File: src/rtl/ddr_train_pkg.sv
// Shared types and helpers for the DDR read-eye training controller.
package ddr_train_pkg;

  typedef enum logic [3:0] {
    ST_IDLE,
    ST_LOAD,
    ST_CLEAR,
    ST_SETTLE,
    ST_SAMPLE,
    ST_STEP,
    ST_CENTER,
    ST_NEXT,
    ST_DONE
  } train_state_e;

  localparam logic DIR_INC = 1'b1;
  localparam logic DIR_DEC = 1'b0;

  function automatic int tap_w(input int taps);
    return (taps > 1) ? $clog2(taps) : 1;
  endfunction

endpackage

File: src/rtl/ddr_eye_window_tracker.sv
// Tracks the first contiguous run of passing taps during a sweep and
// reports whether it forms a usable eye plus its floor-centre tap.
module ddr_eye_window_tracker #(
  parameter int TAP_W   = 7,
  parameter int MIN_EYE = 4
) (
  input  logic             clk_i,
  input  logic             rst_n_i,
  input  logic             clear_i,
  input  logic             sample_i,
  input  logic             pass_i,
  input  logic [TAP_W-1:0] tap_i,
  output logic             open_o,
  output logic             valid_o,
  output logic [TAP_W-1:0] center_o
);

  logic             found_q, found_d;
  logic             closed_q, closed_d;
  logic [TAP_W-1:0] start_q, start_d;
  logic [TAP_W-1:0] end_q, end_d;
  logic [TAP_W:0]   eye_w;
  logic [TAP_W:0]   tap_sum;

  always_comb begin
    found_d  = found_q;
    closed_d = closed_q;
    start_d  = start_q;
    end_d    = end_q;
    if (clear_i) begin
      found_d  = 1'b0;
      closed_d = 1'b0;
      start_d  = '0;
      end_d    = '0;
    end else if (sample_i && !closed_q) begin
      if (pass_i) begin
        if (!found_q) begin
          found_d = 1'b1;
          start_d = tap_i;
        end
        end_d = tap_i;
      end else if (found_q) begin
        closed_d = 1'b1;
      end
    end
  end

  always_ff @(posedge clk_i or negedge rst_n_i) begin
    if (!rst_n_i) begin
      found_q  <= 1'b0;
      closed_q <= 1'b0;
      start_q  <= '0;
      end_q    <= '0;
    end else begin
      found_q  <= found_d;
      closed_q <= closed_d;
      start_q  <= start_d;
      end_q    <= end_d;
    end
  end

  // One extra bit so start+end cannot wrap before the halving.
  assign eye_w    = {1'b0, end_q} - {1'b0, start_q} + (TAP_W+1)'(1);
  assign tap_sum  = {1'b0, start_q} + {1'b0, end_q};
  assign center_o = tap_sum[TAP_W:1];
  assign open_o   = found_q & ~closed_q;
  assign valid_o  = found_q && (eye_w >= (TAP_W+1)'(MIN_EYE));

endmodule

File: src/rtl/ddr_read_eye_trainer.sv
// Sequential per-lane read-eye sweep: step the IOD delay line through every
// tap, find the first passing window and park each lane at its centre.
//
// state  | meaning
// IDLE   | waiting for train_start_i
// LOAD   | delay-line load pulse on active lane, tap and tracker reset
// CLEAR  | eye-monitor flag clear pulse
// SETTLE | wait SETTLE_CYCLES after clear
// SAMPLE | OR early|late over SAMPLE_CYCLES, update window tracker
// STEP   | increment move pulse then gap cycle checking out-of-range
// CENTER | decrement moves back to window centre, or flag lane error
// NEXT   | advance to next lane or finish
// DONE   | one cycle, busy drops and done rises
module ddr_read_eye_trainer
  import ddr_train_pkg::*;
#(
  parameter int NUM_LANES     = 2,
  parameter int DLY_TAPS      = 128,
  parameter int SETTLE_CYCLES = 8,
  parameter int SAMPLE_CYCLES = 16,
  parameter int MIN_EYE       = 4,
  localparam int TAP_W        = tap_w(DLY_TAPS)
) (
  input  logic                       fab_clk_i,
  input  logic                       arst_n_i,
  input  logic                       train_start_i,
  output logic                       train_busy_o,
  output logic                       train_done_o,
  output logic [NUM_LANES-1:0]       train_err_o,
  output logic [NUM_LANES*TAP_W-1:0] lane_center_o,
  output logic [NUM_LANES-1:0]       delay_line_load_o,
  output logic [NUM_LANES-1:0]       delay_line_move_o,
  output logic [NUM_LANES-1:0]       delay_line_direction_o,
  output logic [NUM_LANES-1:0]       eye_monitor_clear_flags_o,
  input  logic [NUM_LANES-1:0]       eye_monitor_early_i,
  input  logic [NUM_LANES-1:0]       eye_monitor_late_i,
  input  logic [NUM_LANES-1:0]       delay_line_out_of_range_i
);

  localparam int LANE_W  = (NUM_LANES > 1) ? $clog2(NUM_LANES) : 1;
  localparam int CNT_MAX = (SETTLE_CYCLES > SAMPLE_CYCLES) ? SETTLE_CYCLES : SAMPLE_CYCLES;
  localparam int CNT_W   = $clog2(CNT_MAX + 1);
  localparam logic [TAP_W-1:0]  LAST_TAP  = TAP_W'(DLY_TAPS - 1);
  localparam logic [LANE_W-1:0] LAST_LANE = LANE_W'(NUM_LANES - 1);

  train_state_e state_q, state_d;
  logic [LANE_W-1:0]          lane_q, lane_d;
  logic [CNT_W-1:0]           cnt_q, cnt_d;
  logic [TAP_W-1:0]           cur_tap_q, cur_tap_d;
  logic                       or_q, or_d;
  logic                       phase_q, phase_d;
  logic                       busy_q, busy_d;
  logic                       done_q, done_d;
  logic [NUM_LANES-1:0]       err_q, err_d;
  logic [NUM_LANES*TAP_W-1:0] center_q, center_d;
  logic [NUM_LANES-1:0]       load_q, load_d;
  logic [NUM_LANES-1:0]       move_q, move_d;
  logic [NUM_LANES-1:0]       dir_q, dir_d;
  logic [NUM_LANES-1:0]       clr_q, clr_d;

  logic [NUM_LANES-1:0] lane_mask, next_mask;
  logic [LANE_W-1:0]    next_lane;
  logic                 flag_now, oor_now, tap_pass, sweep_end, sample_last;
  logic                 trk_open, trk_valid;
  logic [TAP_W-1:0]     trk_center;

  assign next_lane   = lane_q + LANE_W'(1);
  assign lane_mask   = NUM_LANES'(1) << lane_q;
  assign next_mask   = NUM_LANES'(1) << next_lane;
  assign flag_now    = eye_monitor_early_i[lane_q] | eye_monitor_late_i[lane_q];
  assign oor_now     = delay_line_out_of_range_i[lane_q];
  assign sample_last = (state_q == ST_SAMPLE) && (cnt_q == '0);
  assign tap_pass    = ~(or_q | flag_now);
  // A fail only terminates the sweep once a window has been seen.
  assign sweep_end   = (~tap_pass & trk_open) | (cur_tap_q == LAST_TAP);

  ddr_eye_window_tracker #(
    .TAP_W  (TAP_W),
    .MIN_EYE(MIN_EYE)
  ) u_tracker (
    .clk_i   (fab_clk_i),
    .rst_n_i (arst_n_i),
    .clear_i (state_q == ST_LOAD),
    .sample_i(sample_last),
    .pass_i  (tap_pass),
    .tap_i   (cur_tap_q),
    .open_o  (trk_open),
    .valid_o (trk_valid),
    .center_o(trk_center)
  );

  always_comb begin
    state_d   = state_q;
    lane_d    = lane_q;
    cnt_d     = cnt_q;
    cur_tap_d = cur_tap_q;
    or_d      = or_q;
    phase_d   = phase_q;
    busy_d    = busy_q;
    done_d    = done_q;
    err_d     = err_q;
    center_d  = center_q;
    dir_d     = dir_q;
    load_d    = '0;
    move_d    = '0;
    clr_d     = '0;
    case (state_q)
      ST_IDLE: begin
        if (train_start_i) begin
          state_d = ST_LOAD;
          lane_d  = '0;
          busy_d  = 1'b1;
          done_d  = 1'b0;
          err_d   = '0;
          load_d  = NUM_LANES'(1);
          dir_d   = {NUM_LANES{DIR_INC}} & NUM_LANES'(1);
        end
      end
      ST_LOAD: begin
        cur_tap_d = '0;
        clr_d     = lane_mask;
        state_d   = ST_CLEAR;
      end
      ST_CLEAR: begin
        cnt_d   = CNT_W'(SETTLE_CYCLES - 1);
        state_d = ST_SETTLE;
      end
      ST_SETTLE: begin
        if (cnt_q == '0) begin
          cnt_d   = CNT_W'(SAMPLE_CYCLES - 1);
          or_d    = 1'b0;
          state_d = ST_SAMPLE;
        end else begin
          cnt_d = cnt_q - CNT_W'(1);
        end
      end
      ST_SAMPLE: begin
        or_d = or_q | flag_now;
        if (cnt_q == '0) begin
          if (sweep_end) begin
            dir_d   = {NUM_LANES{DIR_DEC}};
            phase_d = 1'b0;
            state_d = ST_CENTER;
          end else begin
            move_d  = lane_mask;
            phase_d = 1'b1;
            state_d = ST_STEP;
          end
        end else begin
          cnt_d = cnt_q - CNT_W'(1);
        end
      end
      ST_STEP: begin
        if (phase_q) begin
          phase_d = 1'b0;
        end else if (oor_now) begin
          // The IOD refused the step: tap stays put and the sweep stops here.
          dir_d   = {NUM_LANES{DIR_DEC}};
          state_d = ST_CENTER;
        end else begin
          cur_tap_d = cur_tap_q + TAP_W'(1);
          clr_d     = lane_mask;
          state_d   = ST_CLEAR;
        end
      end
      ST_CENTER: begin
        if (!trk_valid) begin
          err_d[lane_q] = 1'b1;
          center_d[int'(lane_q)*TAP_W +: TAP_W] = '0;
          load_d  = lane_mask;
          state_d = ST_NEXT;
        end else begin
          center_d[int'(lane_q)*TAP_W +: TAP_W] = trk_center;
          if (phase_q) begin
            phase_d = 1'b0;
          end else if (cur_tap_q != trk_center) begin
            move_d    = lane_mask;
            cur_tap_d = cur_tap_q - TAP_W'(1);
            phase_d   = 1'b1;
          end else begin
            state_d = ST_NEXT;
          end
        end
      end
      ST_NEXT: begin
        if (lane_q == LAST_LANE) begin
          busy_d  = 1'b0;
          done_d  = 1'b1;
          state_d = ST_DONE;
        end else begin
          lane_d  = next_lane;
          load_d  = next_mask;
          dir_d   = {NUM_LANES{DIR_INC}} & next_mask;
          state_d = ST_LOAD;
        end
      end
      ST_DONE: state_d = ST_IDLE;
      default: state_d = ST_IDLE;
    endcase
  end

  always_ff @(posedge fab_clk_i or negedge arst_n_i) begin
    if (!arst_n_i) begin
      state_q   <= ST_IDLE;
      lane_q    <= '0;
      cnt_q     <= '0;
      cur_tap_q <= '0;
      or_q      <= 1'b0;
      phase_q   <= 1'b0;
      busy_q    <= 1'b0;
      done_q    <= 1'b0;
      err_q     <= '0;
      center_q  <= '0;
      load_q    <= '0;
      move_q    <= '0;
      dir_q     <= '0;
      clr_q     <= '0;
    end else begin
      state_q   <= state_d;
      lane_q    <= lane_d;
      cnt_q     <= cnt_d;
      cur_tap_q <= cur_tap_d;
      or_q      <= or_d;
      phase_q   <= phase_d;
      busy_q    <= busy_d;
      done_q    <= done_d;
      err_q     <= err_d;
      center_q  <= center_d;
      load_q    <= load_d;
      move_q    <= move_d;
      dir_q     <= dir_d;
      clr_q     <= clr_d;
    end
  end

  assign train_busy_o              = busy_q;
  assign train_done_o              = done_q;
  assign train_err_o               = err_q;
  assign lane_center_o             = center_q;
  assign delay_line_load_o         = load_q;
  assign delay_line_move_o         = move_q;
  assign delay_line_direction_o    = dir_q;
  assign eye_monitor_clear_flags_o = clr_q;

endmodule

File: config.mk
export PLATFORM = asap7
export DESIGN_NAME = ddr_read_eye_trainer
export DESIGN_NICKNAME = d
export VERILOG_FILES = /design/src/rtl/ddr_train_pkg.sv /design/src/rtl/ddr_eye_window_tracker.sv /design/src/rtl/ddr_read_eye_trainer.sv
export SDC_FILE = /design/constraint.sdc
export NUM_CORES = 1
export LEC_CHECK = 0
export BUFFER_PORTS_ARGS = -buffer_cell BUFx2_ASAP7_75t_R
export CORE_MARGIN = 1.5
export CORE_UTILIZATION = 45
export CORNER = BC
export DETAILED_ROUTE_END_ITERATION = 10
export GPL_ROUTABILITY_DRIVEN = 0
export PLACE_DENSITY = 0.69
export SYNTH_ARGS = -nofsm -noshare
export SYNTH_HDL_FRONTEND = slang
export SYNTH_SLANG_ARGS = --single-unit
File: constraint.sdc
# times in ps, capacitances in fF
create_clock -name fab_clk_i -period 845 [get_ports fab_clk_i]
set_clock_uncertainty 5 [all_clocks]
set_input_delay 84.5 -clock fab_clk_i [delete_from_list [all_inputs] [get_ports fab_clk_i]]
set_output_delay 84.5 -clock fab_clk_i [all_outputs]
set_load 5 [all_outputs]
==> flow_summary.json, run 1 <==
{
  "rows": 43,
  "wl_um": 1253,
  "grt_pass1_wl_um": 2079,
  "synth.cell_area_um2": 64.72,
  "reg2reg_depth": 15,
  "crit_path_max_fanout": 12,
  "grt_usage_pct": 6.953,
  "synth_async_sr_flop_share_pct": 100.0,
  "root_buffer": "BUFx4",
  "synth_comb_area_leader": "compound AO/OA/AOI/OAI gates",
  "start_util_pct": 46.71,
  "synth_seq_cells": 61,
  "nNetsFinal": 580,
  "post-route-period-util_pct": 48.06,
  "final_common_cell": "INVx1",
  "setup_tns_ps": 0,
  "period_minus_slack_ps": 406.1,
  "ios": 35,
  "portBuffers": 34,
  "irDropWorstVdd_mv": 1.649,
  "endpoint": "cur_tap_q[5]",
  "die_area_um2": 224.8,
  "synth-compound-area-share_pct": 26.22,
  "final_max_slew_viol_count": 0,
  "die_height_um": 14.99,
  "finalHoldViolCount": 0,
  "fill_cells": 726,
  "clock_path_buffers": 2,
  "cts-resized-gates": 0,
  "core_um2": 138.6,
  "post-route-util_pct": 51.73,
  "setup_viol": 0,
  "clk_latency_ps": 47,
  "r2r_end": "cur_tap_q[5]",
  "cts_setup_buffers": 0,
  "synth-xor-area-share_pct": 5.992,
  "ant_nets": 0,
  "seq_area_um2": 23.12,
  "crit_required_ps": 872,
  "max_freq_mhz": 2462,
  "drc_errors": 0,
  "hold_path.class": "reg2reg",
  "ys_seq_area_share_pct": 35.73,
  "setup.worst_path.start": "state_q[1]",
  "p_leak_nw": 38.69,
  "firstDrtPassIters": 3,
  "ys_warn_count": 1,
  "ctsHoldBuffers": 0,
  "grt_pass1_vias": 4155,
  "endpoint_kind": "flip-flop",
  "ff2ff_setup_slack_ps": 439,
  "ctsHtreeMaxLevel": 3,
  "synth_cell_types": 47,
  "via_per_inst": 7.048,
  "max-slew-margin-rel_pct": 30.52,
  "multi_input_area_um2": 36.14,
  "syn-instance-count": 482,
  "cts_made_buffers": 9,
  "place_hpwl_um": 960,
  "yosys.area_share.simple_pct": 20.50,
  "antennaDiodeCount": 0,
  "grt-ovfl-total": 0,
  "cts.sinks": 61,
  "cap_violations": 0,
  "routedWlPerCell_um": 1.925,
  "crit_type": "reg2reg",
  "die_w_um": 14.99,
  "drive_gt1_share_pct": 30.97,
  "layout_common_cells": "72 x INVx1, 61 x DFFASRHQNx1, 61 x TIEHIx1",
  "regToRegStartpoint": "state_q[1]",
  "area.growth.synth_to_final_pct": 10.75,
  "tightest_slew_ps": 222.4,
  "dr_total_vias": 4588,
  "outcome": "complete, no violations",
  "arrival_ps": 433,
  "synth_ff_type": "DFFASRHQNx1",
  "fin_hold_ws_ps": 33.87,
  "clk_pin_slew_worst_paths_ps": 16,
  "synth_adder_area_share_pct": 3.131,
  "p_per_area_nw_per_um2": 6828,
  "cts_tree": "done",
  "startpoint_type": "flip-flop",
  "syn_avg_cell_area_um2": 0.1343,
  "rsz0062_at_grt": "no",
  "drt_iter0_drc": 187,
  "grt_max_degree": 62
}
-- through the flow --
| stage | setup slack (ps) | total power (W) | cell area [um^2] | instances |
|---|---|---|---|---|
| detailed placement | 443.3 | 0.0004103 | 70.14 | 638 |
| finish | 438.9 | 0.0004894 | 71.68 | 651 |
| global route | 421.8 | 0.0005076 | 71.68 | 651 |
| global placement | 453.8 | 0.0004079 | 70.14 | 638 |
| CTS | 441.0 | 0.0004911 | 71.68 | 651 |
| floorplan | 466.0 | 0.0003721 | 67.35 | 542 |
-- routing by layer --
metal	vias up	global-route usage, %	routed length, um
M7	-	0	0
M6	0	0	0
M5	0	1.785	21
M4	21	1.409	110
M3	267	13.51	623
M2	2589	17.15	498
M1	1711	-	-
-- logic make-up after synthesis --
kind of cell | Yosys count
other | 1
buffers and inverters | 97
adders and majority gates | 11
AOI/OAI and AO/OA | 142
DFF | 61
and+or+nand+nor | 146
xor gates and xnor gates | 24
-- flip-flops by register name (all words and copies together) (netlist names) --
name                       flops
cnt_q                          5
cur_tap_q                      7
delay_line_direction_o         2
delay_line_load_o              2
delay_line_move_o              2
eye_monitor_clear_flags_o      2
lane_center_o                 14
lane_q                         1
or_q                           1
phase_q                        1
state_q                        4
train_busy_o                   1
train_done_o                   1
train_err_o                    2
u_tracker.closed_q             1
u_tracker.end_q                7
u_tracker.found_q              1
u_tracker.start_q              7
-- report_power, final --
part	switching (W)	internal, W	leakage, nW
combinational	0.000150	0.000110	31.0
sequential	0.0000306	0.000117	6.44
clock	0.0000379	0.0000433	1.23
total	0.000219	0.000271	38.7
-- worst min path at each step --
stage,to,cells after the start,startpoint,slack (ps)
floorplan,or_q,1,or_q,32
global placement,or_q,1,or_q,34
detailed placement,or_q,1,or_q,34
CTS,or_q,1,or_q,34
global route,or_q,1,or_q,36
finish,or_q,1,or_q,34
-- synth_stat cells (all sizes together), types with 4 or more instances --
| master | count | area (um^2) |
|---|---|---|
| NOR2 | 25 | 2.187 |
| AO21 | 39 | 3.455 |
| BUF | 24 | 2.187 |
| OAI21 | 14 | 1.633 |
| AND4 | 6 | 0.6124 |
| INV | 73 | 3.222 |
| XNOR2 | 20 | 3.237 |
| AO221 | 4 | 0.6269 |
| OR4 | 5 | 0.5103 |
| NAND2 | 32 | 2.858 |
| OAI22 | 9 | 1.312 |
| AND3 | 18 | 1.575 |
| FA | 8 | 1.633 |
| OR2 | 14 | 1.283 |
| OA21 | 18 | 1.837 |
| XOR2 | 4 | 0.6415 |
| OA211 | 19 | 2.216 |
| OR3 | 11 | 0.9623 |
| AOI21 | 12 | 1.400 |
| DFFASRHQN | 61 | 23.12 |
| AO32 | 7 | 0.8165 |
| AND2 | 31 | 2.712 |
-- critical path: stages (launching register included) --
cell and delay (ps):
DFFASRHQNx1 67, INVx1 24, NAND2x1 11, OR2x2 28, INVx3 21, FAx1 26, FAx1 34, FAx1 30
INVx1 18, FAx1 30, INVx1 12, AND2x2 16, AOI21x1 8, OR3x1 23, OA33x2 30, OAI21x1 6
-- cell type report --
type / count / area share [%]
flip-flops and latches: 61 / 32.26
repair buffers: 34 / 3.458
tie cells: 61 / 3.723
well taps: 86 / 3.499
multi-input cells: 323 / 50.43
clock buffers: 12 / 2.034
clock inverters: 1 / 0.1017
inverters: 73 / 4.496
No activity file was read; power rests on OpenSTA's default activity.
==> run 2: changes to the inputs <==
- PLACE_DENSITY: 0.69 -> 0.72
- clock period: 845 -> 355 ps (I/O delays scaled with it)
==> flow_summary.json, run 2 (synthesized netlist as in run 1, its figures left out) <==
{
  "die_height_um": 14.99,
  "die_area_um2": 224.8,
  "critical_path_cell_count": 15,
  "start_util_pct": 46.71,
  "drive_gt1_share_pct": 33.96,
  "max_freq_mhz": 2909,
  "setup_viol": 0,
  "fill_cells": 736,
  "drt_iter0_drc": 137,
  "rsz0062_at_grt": "no",
  "routedWlPerCell_um": 1.948,
  "placed_cell_area_um2": 71.75,
  "final_area_um2": 74.14,
  "placed_cells": 656,
  "crit_chain": "INVx2 > NAND2x1 > OR2x2 > INVx4 > FAx1 > FAx1 > FAx1 > INVx1 > FAx1 > INVx1 > AND2x2 > AOI21x1 > OR3x1 > OA33x2 > OAI21x1",
  "p_leak_nw": 42.06,
  "via_per_inst": 6.961,
  "clock_path_buffers": 2,
  "pre_cts_ws_ps": -12.13,
  "cts.sinks": 61,
  "crit_path_max_fanout": 7,
  "ant_nets": 0,
  "max-slew-margin-rel_pct": 33.81,
  "worst_slack_ps": 11.22,
  "grt_pass1_wl_um": 2133,
  "clk_pin_slew_worst_paths_ps": 16,
  "outcome": "complete, no violations",
  "finalHoldViolCount": 0,
  "grt_max_degree": 62,
  "cts_made_buffers": 9,
  "final_common_cell": "INVx1",
  "largest_register_ffs": 14,
  "endpoint_kind": "flip-flop",
  "drc_errors": 0,
  "tightest_slew_ps": 211.8,
  "final_cells": 675,
  "fin_hold_ws_ps": 21.69,
  "final_max_slew_viol_count": 0,
  "root_buffer": "BUFx4",
  "crit_type": "reg2reg",
  "nNetsFinal": 601,
  "ctsHoldBuffers": 0,
  "post-route-period-util_pct": 96.84,
  "reg2reg_depth": 15,
  "critical_path.slowest_cell": "DFFASRHQNx1",
  "crit_top_cell": "FAx1",
  "startpoint_type": "flip-flop",
  "grt_usage_pct": 7.210,
  "antennaDiodeCount": 0,
  "p_total_w": 0.001239,
  "core_um2": 138.6,
  "place_hpwl_um": 991.6,
  "arrival_ps": 371,
  "grt_pass1_vias": 4298,
  "ios": 35,
  "hold_depth": 3,
  "dr_total_vias": 4699,
  "area.growth.synth_to_final_pct": 14.55,
  "cts_tree": "done",
  "critPathTopFamily": "adder cells",
  "grt-ovfl-total": 0,
  "crit_buf_inv": 4,
  "wl_um": 1315,
  "multi_input_area_um2": 36.14,
  "cts-resized-gates": 0,
  "rows": 43,
  "p_per_area_nw_per_um2": 16710,
  "ctsHtreeMaxLevel": 3,
  "hold_path.class": "in2reg",
  "cpPeakStageDelay_ps": 50,
  "firstDrtPassIters": 3,
  "crit_required_ps": 382,
  "die_w_um": 14.99,
  "cap_violations": 0,
  "irDropWorstVdd_mv": 4.577,
  "layout_common_cells": "71 x INVx1, 61 x DFFASRHQNx1, 61 x TIEHIx1",
  "clk_latency_ps": 47,
  "period_minus_slack_ps": 343.8,
  "portBuffers": 34,
  "seq_area_um2": 23.12
}
run 2: final timing paths:
| check | startpoint | to | slack (ps) |
|---|---|---|---|
| setup / recovery | state_q[2] | cur_tap_q[5] | 11 |
| hold / removal | train_start_i | train_done_o | 22 |
| setup reg to reg | state_q[2] | cur_tap_q[5] | 11 |
| hold reg to reg | train_done_o | train_done_o | 35 |
| max in group asynchronous | arst_n_i | lane_center_o[5] | 277 |
| min in group asynchronous | arst_n_i | cnt_q[2] | 24 |
run 2: stage by stage:
step / TNS, ps / util, %
2_1_floorplan: 0 / -
3_3_place_gp: -5.855 / 51.78
3_5_place_dp: -36.25 / 51.78
4_1_cts: 0 / 53.45
5_1_grt: 0 / 53.51
6_report: 0 / 53.51
run 2: worst min-delay path: cells and delay by family:
kind	cells	cell delay, ps
compound gates	1	9
buf+inv	1	11
simple gates	1	30
run 2: routing by layer:
metal,wire length (um),vias to the layer above,track usage [%],part of all wire [%]
M1,-,1757,-,-
M5,30,0,2.074,2.3
M4,103,24,1.409,7.8
M6,0,0,0,0
M2,518,2656,17.06,39
M3,662,262,14.48,50
M7,0,-,0,0
run 2: area by class of cell:
cell class / instances / area share [%]
clock buffer: 15 / 2.753
timing repair buffer: 55 / 5.821
multi-input combinational: 323 / 48.75
tie: 61 / 3.599
inverter: 73 / 4.385
tap: 86 / 3.382
sequential: 61 / 31.19
clock inverter: 1 / 0.1180
run 2: power by group:
part | switching [W] | total (W) | internal, W
Sequential | 0.0000594 | 0.000339 | 0.000279
Clock | 0.0000966 | 0.000244 | 0.000147
Combinational | 0.000380 | 0.000657 | 0.000276
Total | 0.000536 | 0.00124 | 0.000703
run 2: what timing repair did:
item | in CTS | in global routing
pin swaps | 1 | 1
endpoints found under the setup margin | 6 | 1
setup buffers | 2 | 1
==> run 3: changes to the inputs <==
- REMOVE_ABC_BUFFERS: default -> 1
==> flow_summary.json, run 3 (synthesized netlist as in run 1, its figures left out) <==
{
  "outcome": "complete, no violations",
  "routedWlPerCell_um": 1.899,
  "crit_path_max_fanout": 8,
  "area.growth.synth_to_final_pct": 14.44,
  "crit_required_ps": 382,
  "root_buffer": "BUFx4",
  "setup_viol": 0,
  "grt_pass1_wl_um": 2100,
  "p_per_area_nw_per_um2": 16360,
  "r2r_end": "cur_tap_q[5]",
  "rows": 43,
  "final_max_slew_viol_count": 0,
  "ant_nets": 0,
  "final_area_um2": 74.07,
  "grt_pass1_vias": 4344,
  "endpoint_kind": "flip-flop",
  "fin_hold_ws_ps": 18.60,
  "finalHoldViolCount": 0,
  "setup_tns_ps": 0,
  "startpoint_type": "flip-flop",
  "antennaDiodeCount": 0,
  "clk_latency_ps": 46,
  "ff2ff_setup_slack_ps": 16,
  "place_hpwl_um": 987.3,
  "hold_path.class": "in2async",
  "final_common_cell": "INVx1",
  "drc_errors": 0,
  "placed_cells": 657,
  "cts.sinks": 61,
  "drive_gt1_share_pct": 33.90,
  "ctsHtreeMaxLevel": 3,
  "tightest_slew_ps": 217.5,
  "post-route-period-util_pct": 95.44,
  "regToRegStartpoint": "state_q[2]",
  "grt_usage_pct": 7.119,
  "grt_max_degree": 62,
  "cts_made_buffers": 9,
  "cap_violations": 0,
  "crit_top_cell": "FAx1",
  "die_area_um2": 224.8,
  "via_per_inst": 6.916,
  "wl_um": 1284,
  "max_freq_mhz": 2951,
  "portBuffers": 34,
  "dr_total_vias": 4675,
  "die_w_um": 14.99,
  "placed_cell_area_um2": 71.81,
  "largest_register_ffs": 14,
  "crit_type": "reg2reg",
  "firstDrtPassIters": 4,
  "layout_common_cells": "72 x INVx1, 61 x DFFASRHQNx1, 61 x TIEHIx1",
  "ios": 35,
  "crit_chain": "INVx1 > NAND2x1 > OR2x6 > INVx3 > FAx1 > FAx1 > FAx1 > INVx1 > FAx1 > BUFx3 > AOI21x1 > OR3x1 > OA33x2 > OAI21x1",
  "nNetsFinal": 603,
  "grt-ovfl-total": 0,
  "die_height_um": 14.99,
  "core_um2": 138.6,
  "drt_iter0_drc": 97,
  "reg2reg_depth": 14,
  "max-slew-margin-rel_pct": 32.02,
  "irDropWorstVdd_mv": 4.098,
  "ctsHoldBuffers": 0,
  "critical_path.slowest_cell": "DFFASRHQNx1",
  "clk_pin_slew_worst_paths_ps": 15,
  "start_util_pct": 46.71,
  "rsz0062_at_grt": "no",
  "cts_tree": "done",
  "final_cells": 676,
  "cpPeakStageDelay_ps": 47,
  "clock_path_buffers": 2,
  "arrival_ps": 366,
  "p_leak_nw": 42.13,
  "period_minus_slack_ps": 338.8
}
[run 3: cell count changes in the layout (fill, tap and decap cells not counted), sizes merged]
cell / previous run / this run
BUF: 70 / 72
INV: 74 / 73
[run 3: layout make-up]
type	count	area (um^2)
Timing Repair Buffer	57	4.491
Inverter	73	3.222
Fill cell	725	64.49
Clock buffer	15	1.823
Tie cell	61	2.668
Multi-Input combinational cell	323	36.23
Sequential cell	61	23.12
Tap cell	86	2.508
[run 3: report_power, final]
part | internal, W | switching, W
registers | 0.000279 | 0.0000590
clock network | 0.000124 | 0.0000890
logic | 0.000280 | 0.000381
total | 0.000683 | 0.000529
[run 3: timing repair]
item | 4_1_cts | 5_1_grt
pin swaps | 2 | 2
setup endpoints to repair | 7 | 1
gates cloned | 0 | 0
setup buffers | 3 | 1
gates resized for setup | 0 | 1
[run 3: worst max-delay path by stage]
| stage | to | cells after the start | start | slack (ps) |
|---|---|---|---|---|
| after floorplan | cur_tap_q[5] | 15 | state_q[1] | -22 |
| after global placement | phase_q | 10 | u_tracker.end_q[4] | -3 |
| after detailed placement | phase_q | 10 | u_tracker.end_q[4] | -12 |
| after CTS | cur_tap_q[5] | 14 | state_q[2] | 0.01 |
| after global routing | cur_tap_q[5] | 14 | state_q[2] | 2 |
| final | cur_tap_q[5] | 14 | state_q[2] | 16 |
[run 3: per-stage QoR]
stage	worst slack (ps)	total power (W)	util, %
floorplan	-22.05	0.0008699	-
global placement	-3.460	0.0009909	51.83
detailed placement	-12.29	0.0009961	51.83
CTS	0.01457	0.001208	53.33
global route	1.922	0.001255	53.46
finish	16.19	0.001212	53.46
[run 3: routing by layer]
layer,vias to the layer above,wire length (um),GRT usage [%]
M1,1760,-,-
M2,2598,493,16.81
M3,288,637,14.18
M4,29,117,1.270
M5,0,35,2.398
M6,0,0,0
M7,-,0,0
[run 3: worst max-delay path, delay by kind of cell, from the launching register on]
family / cells / cell delay (ps)
adders and majority gates: 4 / 99
buffers and inverters: 4 / 57
and+or+nand+nor: 3 / 68
AOI/OAI and AO/OA: 3 / 45
DFF: 1 / 47
